==> src/rtl/fetch_unit.sv <==
// Instruction fetch / PC sequencing stage: req/ack fetch into an instruction register,
// compact decode for the controller, next-PC selection. Optional: FETCH_MISALIGN_TRAP_EN.
module fetch_unit #(
    parameter int              XLEN     = 32,
    parameter logic [XLEN-1:0] RESET_PC = '0
) (
    input  logic            clk,
    input  logic            rst,
    output logic [XLEN-1:0] imem_addr,
    output logic            imem_req,
    input  logic            imem_ack,
    input  logic [31:0]     imem_rdata,
    input  logic [XLEN-1:0] imm,
    input  logic [XLEN-1:0] alu_result,
    input  logic            jal,
    input  logic            jalr,
    input  logic            branch,
    input  logic            zero,
    input  logic            neg,
    output logic [XLEN-1:0] pc,
    output logic [XLEN-1:0] pc_plus4,
    output logic [31:0]     instr,
    output logic [6:0]      op,
    output logic [2:0]      func3,
    output logic [6:0]      func7,
    output logic            instr_valid,
    output logic            halted,
    output logic [1:0]      trap_cause,
    output logic [1:0]      dbg_state
);

    typedef enum logic [1:0] {
        IDLE  = 2'd0,
        FETCH = 2'd1,
        EXEC  = 2'd2,
        HALT  = 2'd3
    } state_t;

    localparam logic [6:0] OPC_R    = 7'b0110011;
    localparam logic [6:0] OPC_IMM  = 7'b0010011;
    localparam logic [6:0] OPC_LOAD = 7'b0000011;
    localparam logic [6:0] OPC_JALR = 7'b1100111;
    localparam logic [6:0] OPC_S    = 7'b0100011;
    localparam logic [6:0] OPC_B    = 7'b1100011;
    localparam logic [6:0] OPC_LUI  = 7'b0110111;
    localparam logic [6:0] OPC_JAL  = 7'b1101111;

    localparam logic [31:0]     NOP_INSTR = 32'h0000_0013;
    localparam logic [XLEN-1:0] FOUR      = XLEN'(4);

    state_t          state_q, state_d;
    logic [XLEN-1:0] pc_q, pc_d;
    logic [31:0]     instr_q, instr_d;
    logic [1:0]      trap_q, trap_d;

    logic [XLEN-1:0] next_pc;
    logic            br_taken;
    logic            rdata_legal;

    always_comb begin
        rdata_legal = 1'b0;
        case (imem_rdata[6:0])
            OPC_R, OPC_IMM, OPC_LOAD, OPC_JALR,
            OPC_S, OPC_B, OPC_LUI, OPC_JAL: rdata_legal = 1'b1;
            default:                        rdata_legal = 1'b0;
        endcase
    end

    // Compact type code plus the func3 remap the controller expects for LOAD/JALR.
    always_comb begin
        op    = 7'd0;
        func3 = instr_q[14:12];
        func7 = instr_q[31:25];
        case (instr_q[6:0])
            OPC_R:    op = 7'd0;
            OPC_IMM:  op = 7'd1;
            OPC_LOAD: begin
                op    = 7'd1;
                func3 = 3'b110;
            end
            OPC_JALR: begin
                op    = 7'd1;
                func3 = 3'b111;
            end
            OPC_S:    op = 7'd2;
            OPC_B:    op = 7'd3;
            OPC_LUI:  op = 7'd4;
            OPC_JAL:  op = 7'd5;
            default:  op = 7'd0;
        endcase
    end

    always_comb begin
        br_taken = 1'b0;
        if (branch) begin
            case (instr_q[14:12])
                3'b000:  br_taken = zero;
                3'b001:  br_taken = !zero;
                3'b100:  br_taken = neg;
                3'b101:  br_taken = !neg;
                default: br_taken = 1'b0;
            endcase
        end
    end

    always_comb begin
        if (jalr)
            next_pc = alu_result & ~XLEN'(1);
        else if (jal || br_taken)
            next_pc = pc_q + imm;
        else
            next_pc = pc_q + FOUR;
    end

    always_comb begin
        state_d = state_q;
        pc_d    = pc_q;
        instr_d = instr_q;
        trap_d  = trap_q;
        case (state_q)
            IDLE: state_d = FETCH;
            FETCH: begin
                if (imem_ack) begin
                    instr_d = imem_rdata;
                    if (rdata_legal) begin
                        state_d = EXEC;
                    end else begin
                        state_d = HALT;
                        trap_d  = 2'b01;
                    end
                end
            end
            EXEC: begin
`ifdef FETCH_MISALIGN_TRAP_EN
                if (next_pc[1:0] != 2'b00) begin
                    state_d = HALT;
                    trap_d  = 2'b10;
                end else begin
                    pc_d    = next_pc;
                    state_d = FETCH;
                end
`else
                pc_d    = {next_pc[XLEN-1:2], 2'b00};
                state_d = FETCH;
`endif
            end
            HALT:    state_d = HALT;
            default: state_d = IDLE;
        endcase
    end

    always_ff @(posedge clk or negedge rst) begin
        if (!rst) begin
            state_q <= IDLE;
            pc_q    <= RESET_PC;
            instr_q <= NOP_INSTR;
            trap_q  <= 2'b00;
        end else begin
            state_q <= state_d;
            pc_q    <= pc_d;
            instr_q <= instr_d;
            trap_q  <= trap_d;
        end
    end

    // HALT is absorbing, so decoding it directly gives a sticky flag.
    assign imem_req    = (state_q == FETCH);
    assign instr_valid = (state_q == EXEC);
    assign halted      = (state_q == HALT);
    assign imem_addr   = pc_q;
    assign pc          = pc_q;
    assign pc_plus4    = pc_q + FOUR;
    assign instr       = instr_q;
    assign trap_cause  = trap_q;
    assign dbg_state   = state_q;

endmodule

==> config.mk <==
export PLATFORM = asap7
export DESIGN_NAME = fetch_unit
export DESIGN_NICKNAME = d
export VERILOG_FILES = /design/src/rtl/fetch_unit.sv
export SDC_FILE = /design/constraint.sdc
export NUM_CORES = 1
export LEC_CHECK = 0
export BUFFER_PORTS_ARGS = -buffer_cell BUFx2_ASAP7_75t_R
export CAP_MARGIN = 10
export CORE_AREA = 2.5 2.5 19.4 19.6
export CORNER = BC
export DETAILED_ROUTE_END_ITERATION = 16
export DIE_AREA = 0 0 21.9 22.1
export PLACE_DENSITY = 0.59
export SYNTH_ARGS = -nofsm -noshare
export SYNTH_HDL_FRONTEND = slang
export SYNTH_SLANG_ARGS = --single-unit
==> constraint.sdc <==
# times in ps, capacitances in fF
create_clock -name clk -period 310 [get_ports clk]
set_input_delay 62 -clock clk [delete_from_list [all_inputs] [get_ports clk]]
set_output_delay 62 -clock clk [all_outputs]
set_load 5 [all_outputs]
Yosys cells after proc, flatten, opt, wreduce, memory -nomap -nowiden
Index checks and enable logic that the tools add are counted.
- bits in registers: 65
- input port bits: 104
- output and inout bits: 152
- $add $sub $neg: 2
- bitwise gates (word level): 1
- equal/unequal tests: 22
- mux-type cells: 10
- reductions and logical operators: 10
- operators by type and width (cell ; number):
    two-way mux 32 bit ; 2
    == test 7 bit, second input constant ; 6
    == test 7 x 6 -> 1 bit, second input constant ; 5
    adder 32 x 3 -> 32 bit, second input constant ; 1
    adder 32 bit ; 1
    case mux 3 bit (5 select lines) ; 1
    == test 7 x 2 -> 1 bit, second input constant ; 2
    == test 7 x 5 -> 1 bit, second input constant ; 2
    OR reduction 8 bit ; 1
    == test 3 bit, second input constant ; 2
    case mux 2 bit (3 select lines) ; 1
    case mux 3 bit (2 select lines) ; 1
    == test 2 bit, second input constant ; 2
    case mux 1 bit (4 select lines) ; 1
    == test 3 x 1 -> 1 bit, second input constant ; 1
    logical NOT 3 bit ; 1
    two-way mux 1 bit ; 3
    AND reduction 3 bit ; 1
    OR reduction 3 bit ; 1
    == test 2 x 1 -> 1 bit, second input constant ; 1
    logical NOT 1 bit ; 2
    logical NOT 2 bit ; 1
    two-way mux 2 bit ; 1
    inequality test 2 x 1 -> 1 bit, second input constant ; 1
    4 further kinds ; 4

Longest topological paths before layout
Gate-level depths: netlist of the first run.
- depth after elaboration: 6
- mapped depth: 13
- mapped depth without buffers: 13

Worst setup path before layout of the first run
OpenSTA, ideal clock, no wires.
- path kind: register -> output
- start point: register pc_q[2] (netlist: imem_addr[2])
- end point: output port pc_plus4[22]
- arrival: 298.6 ps
- data required time: 248.0 ps
- path buffers: 1
- slack: -50.6 ps
- stages on the path, launching flop included: 9
- cell sequence: DFFASRHQNx1 OR5x1 BUFx3 OR5x1 OR3x1 OR3x2 OR3x2 OR2x2 XNOR2x2
- word-level cells in the longest chain between the ends: 1
- RTL lines (element ; line ; text):
    start: declaration ; 52 ; logic [XLEN-1:0] pc_q, pc_d;
    start signal: assignment ; 160 ; pc_q <= pc_d;
    adder 32 x 3 -> 32 bit ; 172 ; assign pc_plus4 = pc_q + FOUR;
    end: declaration ; 21 ; output logic [XLEN-1:0] pc_plus4,
No other way between the ends.

Worst setup path in the final report of the first run
- start point: register pc_q[2] (netlist: imem_addr[2])
- end point: output port pc_plus4[29]
The elaborated chain is that of the path after synthesis.

==> flow_summary.toml, run 1 <==
[power]
p_leak_nw = 86.2
vdd_ir_drop_max_v = 0.00326
clock_power_share_pct = 22.4
netSwitchingPower_uw = 472
swShare_pct = 43.6
power_frac_seq_pct = 28.7
pwr-share-comb_pct = 48.9
p_per_area_nw_per_um2 = 8510
intPower_uw = 612

[final_layout]
n_fill_cell = 1614
multi_input_area_um2 = 63.5
drive_above_1_share_pct = 51.2
seq_area_um2 = 24.6
diodes = 0
area_growth_pct = 29.9
post-route-util_pct = 45.2
fin_nets = 1241

[setup_path]
endpoint_kind = "output pin"
crit_slowest_cell = "DFFASRHQNx1"
rrSetupSlack_ps = -13
cpPeakStageDelay_ps = 45
cp_common_cell = "OR5x1"
crit_chain = "OR5x1 > OR5x1 > OR4x1 > OR2x2 > BUFx3 > OR3x1 > XNOR2x2 > BUFx6f"
crit_fanout = 4
crit_required_ps = 248
worst_ep_arrival_time_ps = 313
criticalPathCategory = "flop to output pin"
crit_path_start_kind = "flop"

[route]
route.m4.wl_um = 455
via_per_inst = 6.82
routed_wirelength_um = 3320
drt_iter0_markers = 186
drc = 0
m2_length_um = 1140
m3_length_um = 1490
firstDrtPassIters = 4
routed-via-count = 8625
antenna_left = 0
wl_per_cell_um = 2.62

[logic_synthesis]
synth_area_um2 = 98.1
synth-main-ff-cell = "DFFASRHQNx1"
seq_area_frac_synth_pct = 25.1
ys_ff_latch = 65
yosys_warnings = 1
synth.distinct_cells = 41
synthArstFlopShare_pct = 100
syn_area_per_cell_um2 = 0.120
netlist_instances = 815

[floorplan]
ios = 256
die_x_um = 21.9
initial_core_util_pct = 34.8
die_area_um2 = 484
dieHeight_um = 22.1
rows = 62
design.core.area_um2 = 282

[run_status]
status = "finished, violations left"
violations = "negative setup slack"

[cts]
clkLatencyLatePin_ps = 49
cts_buffers = 9
clkTransAtPathRegs_ps = 22
h-tree-depth = 3
cts_hold_buffers = 0
clkSinkCount = 65
cts_buffer_depth = 2
root_buffer = "BUFx4"
cts_tree = "done"

[sta]
min_period_ps = 375
fin_skew_ps = 3.88
finalMaxSlewViolations = 0
worst_slew_pin_slew_ps = 140
period_share_pct = 121
rsz0062_at_grt = "yes"
hold_viol = 0
relSlewSlack_pct = 56.3
setup_tns_ps = -737
fmax_ghz = 2.67
final.setup.worst_slack_ps = -64.8
setup_viol = 19

[global_routing]
grt_pass1_vias = 8050
grt_pass1_wl_um = 4790
overflow = 0
grt_max_degree = 40
grtUsageTotal_pct = 8.04

[placement]
hpwl_um = 2780
place.gp.congestion = 0.541
dpl_worst_slack_ps = -21.7
port_buffers = 240

[flow_run]
cap_violations = 0

[hold_path]
hold_class = "primary input to flop"
[what timing repair did]
action,CTS,global route
setup buffers,8,7
gates cloned,0,0
resized for setup,50,5
setup endpoints to repair,24,25
pin swaps,17,27
[logic make-up (layout without fill, tap and decap cells)]
logic type	count (synthesis)	in the layout	share of synthesized area [%]
xor gates and xnor gates	78	78	12.8
adders and majority gates	23	23	3.15
DFF	65	65	25.1
AOI/OAI and AO/OA	214	214	24.4
and+or+nand+nor	260	260	24.1
buffers and inverters	173	425	10.3
other	2	76	0.0892
[state kept, by name (all words and copies together), names as in the netlist]
register,count
instr,32
imem_addr,30
dbg_state,2
trap_cause,1
[cell usage after synthesis (all sizes together) (8+ instances only)]
cell type	instances	area, um2
AND2	68	5.95
AND3	23	2.01
AND4	8	0.831
AO21	89	7.79
AO221	10	1.46
AOI21	10	1.17
BUF	85	6.28
DFFASRHQN	65	24.6
INV	88	3.85
MAJ	22	2.89
NAND2	41	3.59
NOR2	53	4.64
OA21	24	2.45
OA211	27	3.15
OAI21	20	2.33
OR2	15	1.31
OR3	33	2.92
OR4	9	0.919
XNOR2	70	11.2
XOR2	8	1.28
[worst max-delay path, delay by kind of cell (launching register included)]
| family | cells | cell delay (ps) |
|---|---|---|
| and+or+nand+nor | 5 | 161 |
| DFF | 1 | 45 |
| buffers and inverters | 2 | 30 |
| xor gates and xnor gates | 1 | 24 |
[layout by cell type, fill, tap and decap left out, drive strengths merged, types with 11 or more instances in the layout]
cell       Yosys  routed
OAI21         20      20
OA211         27      27
INV           88      91
DFFASRHQN     65      65
TIEHI          1      65
XNOR2         70      70
OA21          24      24
AND2          68      68
TIELO          1      11
OR2           15      15
AO21          89      89
BUF           85     330
OR3           33      33
NAND2         41      41
MAJ           22      22
NOR2          53      53
AND3          23      23
[power by group through the flow]
stage | sequential (mW) | clock, mW | combinational, mW
after global routing | 0.314 | 0.259 | 0.553
after global placement | 0.319 | 0 | 0.524
final | 0.311 | 0.243 | 0.530
after detailed placement | 0.319 | 0 | 0.526
after floorplan | 0.316 | 0 | 0.388
after CTS | 0.312 | 0.248 | 0.532
[per-stage QoR]
| stage | hold WS [ps] | instances | power, mW | area [um2] |
|---|---|---|---|---|
| finish | 22.5 | 1265 | 1.08 | 127 |
| global route | 17.9 | 1265 | 1.13 | 127 |
| CTS | 19.6 | 1262 | 1.09 | 127 |
| detailed placement | 46.4 | 1238 | 0.845 | 123 |
| global placement | 46.3 | 1238 | 0.843 | 123 |
| floorplan | 36.2 | 889 | 0.704 | 101 |
[area by class of cell]
type | instances | share of cell area [%]
tap | 124 | 2.84
multi-input combinational | 575 | 49.8
clock inverter | 7 | 1.21
sequential | 65 | 19.3
timing repair buffer | 321 | 20.4
clock buffer | 9 | 0.721
inverter | 88 | 3.03
tie | 76 | 2.61
[routing by layer]
layer  share of wire (%)  track usage [%]
M2                    34             15.4
M7                     0                0
M6                     0                0
M3                    45             15.6
M5                   7.0             3.42
M4                    14             5.05
[worst paths after layout]
check | start | to | depth (start not counted)
max reg2reg | imem_addr[2] | imem_addr[22] | 14
max | imem_addr[2] | pc_plus4[29] | 8
min in group asynchronous | rst | instr[21] | 1
max in group asynchronous | rst | imem_addr[20] | 2
min reg2reg | trap_cause[0] | trap_cause[0] | 2
min | imem_rdata[15] | instr[15] | 2
No activity file was read; power rests on OpenSTA's default activity.
==> run 2, diff against run 1 <==
- BUFFER_PORTS_ARGS: -buffer_cell BUFx2_ASAP7_75t_R -> unset
- DONT_BUFFER_PORTS: unset -> 1
- PLACE_DENSITY: 0.59 -> 0.49
- clock period: 310 -> 390 ps (I/O delays scaled with it)
==> run 2 against run 1 <==
Compared with the run above:
- the run now ends clean
- clock power shrank 21%
- global-route usage shrank 0.31 points
- clock-buffer cell count is the same
- combinational power shrank 38%
- critical path type unchanged
- sequential cell count is the same
- sequential power shrank 20%
- register-to-register slack gained 47 ps
==> flow_summary.toml, run 2 (synthesized netlist as in run 1, its figures left out) <==
[route]
antenna_left = 0
drc = 0
firstDrtPassIters = 4
drt_iter0_markers = 193
routed_wirelength_um = 3210
wl_per_cell_um = 3.21
via_per_inst = 7.67
routed-via-count = 7672
m2_length_um = 1140
m3_length_um = 1380
route.m4.wl_um = 425

[power]
p_leak_nw = 67.3
p_per_area_nw_per_um2 = 7250
vdd_ir_drop_max_v = 0.00244

[cts]
root_buffer = "BUFx4"
cts_tree = "done"
cts_buffers = 9
cts_buffer_depth = 2
h-tree-depth = 3
clkSinkCount = 65
clkTransAtPathRegs_ps = 20
cts_hold_buffers = 0
clkLatencyLatePin_ps = 51

[setup_path]
crit_chain = "OR3x1 > OR5x1 > OR4x1 > OR2x2 > OR4x1 > NOR2x1 > XNOR2x2"
crit_required_ps = 312
cp_common_cell = "OR4x1"
critical-path-top-delay-family = "simple AND/OR/NAND/NOR gates"
cpPeakStageDelay_ps = 57
worst_ep_arrival_time_ps = 306
endpoint_kind = "output pin"
cp_num_buf_inv = 0
crit_path_start_kind = "flop"
crit_slowest_cell = "DFFASRHQNx1"
crit_fanout = 5
criticalPathCategory = "flop to output pin"

[sta]
fin_skew_ps = 4.32
whs_ps = 12.8
worst_slew_pin_slew_ps = 191
setup_viol = 0
period_share_pct = 98.6
finalMaxSlewViolations = 0
final.setup.worst_slack_ps = 5.61
min_period_ps = 384
fmax_ghz = 2.60
rsz0062_at_grt = "yes"
hold_viol = 0
relSlewSlack_pct = 40.4

[final_layout]
final_common_cell = "AO21x1"
area_growth_pct = 7.85
largest_reg_flops = 32
n_fill_cell = 1496
fin_nets = 976
layout.cells.non_filler = 1000
drive_above_1_share_pct = 36.3
diodes = 0
mostFrequentLayoutCells = "89 x AO21x1, 88 x INVx1, 70 x XNOR2x2"

[placement]
hpwl_um = 2560
dpl_worst_slack_ps = 32.1
dp_cells = 973
port_buffers = 0
place.gp.congestion = 0.542

[global_routing]
overflow = 0
grt_pass1_wl_um = 4490
grt_max_degree = 66
grt_pass1_vias = 6924
grtUsageTotal_pct = 7.72

[floorplan]
ios = 256
die_area_um2 = 484
dieHeight_um = 22.1
die_x_um = 21.9
design.core.area_um2 = 282
initial_core_util_pct = 34.8
rows = 62

[hold_path]
hold_class = "primary input to async pin"

[flow_run]
cap_violations = 0

[run_status]
status = "finished clean"
-- run 2: layout make-up --
| class | instances | area (um2) | area share, % |
|---|---|---|---|
| clock buffer | 9 | 0.919 | 0.869 |
| clock inverter | 7 | 1.12 | 1.06 |
| inverter | 88 | 3.85 | 3.64 |
| multi-input combinational | 575 | 63.2 | 59.8 |
| sequential | 65 | 24.6 | 23.3 |
| tap | 124 | 3.62 | 3.42 |
| tie | 76 | 3.32 | 3.14 |
| timing repair buffer | 56 | 5.07 | 4.80 |
-- run 2: metal layers --
metal | part of all wire, % | GRT usage [%]
M3 | 43 | 14.0
M5 | 8.5 | 3.85
M2 | 35 | 15.1
M6 | 0 | 0
M7 | 0 | 0
M4 | 13 | 5.29
-- run 2: final timing paths --
check,depth (start not counted),startpoint,slack [ps],endpoint
hold / removal,0,rst,13,imem_addr[9]
hold reg to reg,1,imem_addr[13],52,imem_addr[13]
max in group asynchronous,0,rst,295,instr[4]
min in group clk,1,imem_rdata[29],26,instr[29]
setup reg to reg,15,imem_addr[2],34,imem_addr[22]
setup / recovery,7,imem_addr[11],6,pc_plus4[31]
-- run 2: timing repair --
item	4_1_cts	5_1_grt
endpoints found under the setup margin	5	8
setup buffers	10	1
hold endpoints to repair	0	0
pin swaps	9	10
resized for setup	0	1
-- run 2: report_power, final --
group	switching [mW]	total, mW	internal, mW	leakage (nW)
logic	0.191	0.326	0.135	58.6
clock network	0.122	0.192	0.0700	1.25
registers	0.0260	0.248	0.222	7.41
-- run 2: stage by stage --
step                TNS, ps  util [%]  cell area (um2)  power (mW)
floorplan                 0         -              101       0.559
CTS                   -1.91      37.4              106       0.773
detailed placement        0      36.4              103       0.582
global placement          0      36.4              103       0.582
global route          -26.9      37.5              106       0.795
finish                    0      37.5              106       0.766
-- run 2: worst reg2reg max path, stage delays in order (launching register included) --
cell and delay (ps):
DFFASRHQNx1 45, BUFx3 16, BUFx3 19, INVx1 14, AND2x2 17, FAx1 17
INVx1 13, MAJx2 23, AOI211x1 21, OA31x2 24, OA211x2 29, OAI21x1 20
XNOR2x2 28, AO21x1 18, NAND3x1 14, AND4x2 26
==> run 3, diff against run 2 <==
- ABC_AREA: unset -> 1
- CORE_AREA: 2.5 2.5 19.4 19.6 -> 2.5 2.5 20.1 20.3
- DIE_AREA: 0 0 21.9 22.1 -> 0 0 22.6 22.8
==> run 3 against run 2 <==
Compared with the run above:
- sequential cell count stayed put
- first-iteration DRC count fell by 60%
- critical endpoint is now pc_plus4[23]
- largest power group unchanged
- synthesized area grew 9.1%
- die area grew 6.5%
==> flow_summary.toml, run 3 <==
[cts]
h-tree-depth = 3
clkSinkCount = 65
clkTransAtPathRegs_ps = 20
clkLatencyLatePin_ps = 49
root_buffer = "BUFx4"
cts_buffer_depth = 2
cts_tree = "done"
cts_buffers = 9

[final_layout]
final_common_cell = "INVx1"
mostFrequentLayoutCells = "146 x INVx1, 100 x AO21x1, 87 x NAND2x1"
area_growth_pct = 3.46
largest_reg_flops = 32
fin_nets = 1075
layout.cells.non_filler = 1105
drive_above_1_share_pct = 20.3
diodes = 0

[logic_synthesis]
seq_area_frac_synth_pct = 23.0
synth-main-ff-cell = "DFFASRHQNx1"
synth.distinct_cells = 41
yosys_warnings = 1
syn_area_per_cell_um2 = 0.112
synth_area_um2 = 107
synth.area.top_cells = "DFFASRHQNx1 23%, OAI21x1 8.7%, AO21x1 8.2%, AOI21x1 7.9%, NAND2x1 7.1%"
synth_top_area_share_pct = 23.0
synth.most_common_cell = "INVx1"
netlist_instances = 952
ys_ff_latch = 65
synthArstFlopShare_pct = 100
synthTopCellsByCount = "146 x INVx1, 100 x AO21x1, 87 x NAND2x1"
synth.largest_area_cell = "DFFASRHQNx1"

[global_routing]
grt_pass1_wl_um = 4770
overflow = 0
grt_max_degree = 66
grt_pass1_vias = 7465
grtUsageTotal_pct = 7.70

[placement]
dp_cells = 1085
hpwl_um = 2790
port_buffers = 0
place.gp.congestion = 0.554
dpl_worst_slack_ps = 56.3

[sta]
finalMaxSlewViolations = 0
min_period_ps = 372
setup_tns_ps = 0
relSlewSlack_pct = 43.4
final.setup.worst_slack_ps = 17.9
period_share_pct = 95.4
fmax_ghz = 2.69
worst_slew_pin_slew_ps = 181
setup_viol = 0
rsz0062_at_grt = "no"
hold_viol = 0
fin_skew_ps = 3.39
whs_ps = 8.65

[setup_path]
crit_required_ps = 312
r2r_end = "imem_addr[18]"
crit_fanout = 6
rr_worst_depth = 14
criticalPathCategory = "flop to output pin"
worst_ep_arrival_time_ps = 294
rrSetupSlack_ps = 65
reg2reg_from = "imem_addr[2]"
crit_path_start_kind = "flop"
timing.critical_path.to = "pc_plus4[23]"
endpoint_kind = "output pin"
crit_start = "imem_addr[6]"

[route]
antenna_left = 0
routed-via-count = 8045
routed_wirelength_um = 3340
wl_per_cell_um = 3.02
via_per_inst = 7.28
firstDrtPassIters = 4
drt_iter0_markers = 77
drc = 0

[run_status]
status = "finished clean"

[floorplan]
die_x_um = 22.6
rows = 65
dieHeight_um = 22.8
design.core.area_um2 = 308
initial_core_util_pct = 34.7
die_area_um2 = 515
ios = 256

[power]
vdd_ir_drop_max_v = 0.00226
p_per_area_nw_per_um2 = 7430
p_leak_nw = 64.1

[hold_path]
hold_class = "primary input to async pin"

[flow_run]
cap_violations = 0
==> run 3: cell types whose count changed in the layout (fill, tap and decap cells not counted), moves of 34 or more <==
| cell | change |
|---|---|
| NAND2x1 | +46 |
| OAI21x1 | +60 |
| XNOR2x2 | -54 |
| AOI21x1 | +62 |
| INVx1 | +58 |
| BUFx3 | -38 |
| XOR2x2 | +34 |
==> run 3: cells by family (layout without fill, tap and decap cells) <==
family	Yosys count	count (layout)	share of synthesized area, %
xor gates and xnor gates	60	60	9.02
buffers and inverters	240	189	12.7
AOI/OAI and AO/OA	294	294	29.3
and+or+nand+nor	289	289	25.5
adders and majority gates	2	2	0.314
other	2	76	0.0818
DFF	65	65	23.0
==> run 3: what timing repair did <==
action                     CTS  global route
gates cloned                 0             0
resized for setup            0             0
setup buffers                1             3
pin swaps                    0             0
hold buffers                 0             0
setup endpoints to repair    1             4
==> run 3: area by class of cell <==
class / count / area [um2]
inverter: 157 / 7.07
tie: 76 / 3.32
fill: 1701 / 197
sequential: 65 / 24.6
multi-input combinational: 645 / 68.6
clock buffer: 11 / 1.33
tap: 130 / 3.79
timing repair buffer: 16 / 1.46
clock inverter: 5 / 0.437
==> run 3: worst min-delay path by stage <==
| stage | end | slack [ps] | start | cells after the start |
|---|---|---|---|---|
| after floorplan | trap_cause[0] | 36 | trap_cause[0] | 1 |
| after global placement | trap_cause[0] | 37 | trap_cause[0] | 1 |
| after detailed placement | trap_cause[0] | 37 | trap_cause[0] | 1 |
| after CTS | imem_addr[9] | 8 | rst | 0 |
| after global routing | imem_addr[9] | 5 | rst | 0 |
| final | imem_addr[9] | 9 | rst | 0 |
==> run 3: per-layer routing <==
layer	global-route usage, %	wire (um)	vias to the layer above
M1	-	-	2959
M3	14.3	1460	501
M5	3.38	239	2
M2	14.2	1100	4382
M7	0	0	-
M4	6.22	534	201
M6	0	0	0
==> run 3: critical path, cell delays in order, from the launching register on <==
cell         delay (ps)
DFFASRHQNx1          58
NOR2x1               19
NAND2x1              20
NOR2x2               16
NAND3x2              18
NOR2x2               17
NAND2x2              16
INVx4                10
NAND2x2              19
INVx3                 7
NAND2x1               9
NAND2x1              10
INVx1                21
==> run 3: through the flow <==
stage	area (um2)	total power [mW]	utilization, %
final	111	0.822	35.9
after floorplan	110	0.606	-
after global routing	111	0.852	35.9
after global placement	109	0.625	35.2
after detailed placement	109	0.626	35.2
after CTS	110	0.826	35.8
==> run 3: power by group <==
group | internal, mW | switching [mW] | total [mW]
combinational | 0.124 | 0.254 | 0.378
clock | 0.0918 | 0.110 | 0.202
sequential | 0.224 | 0.0180 | 0.242
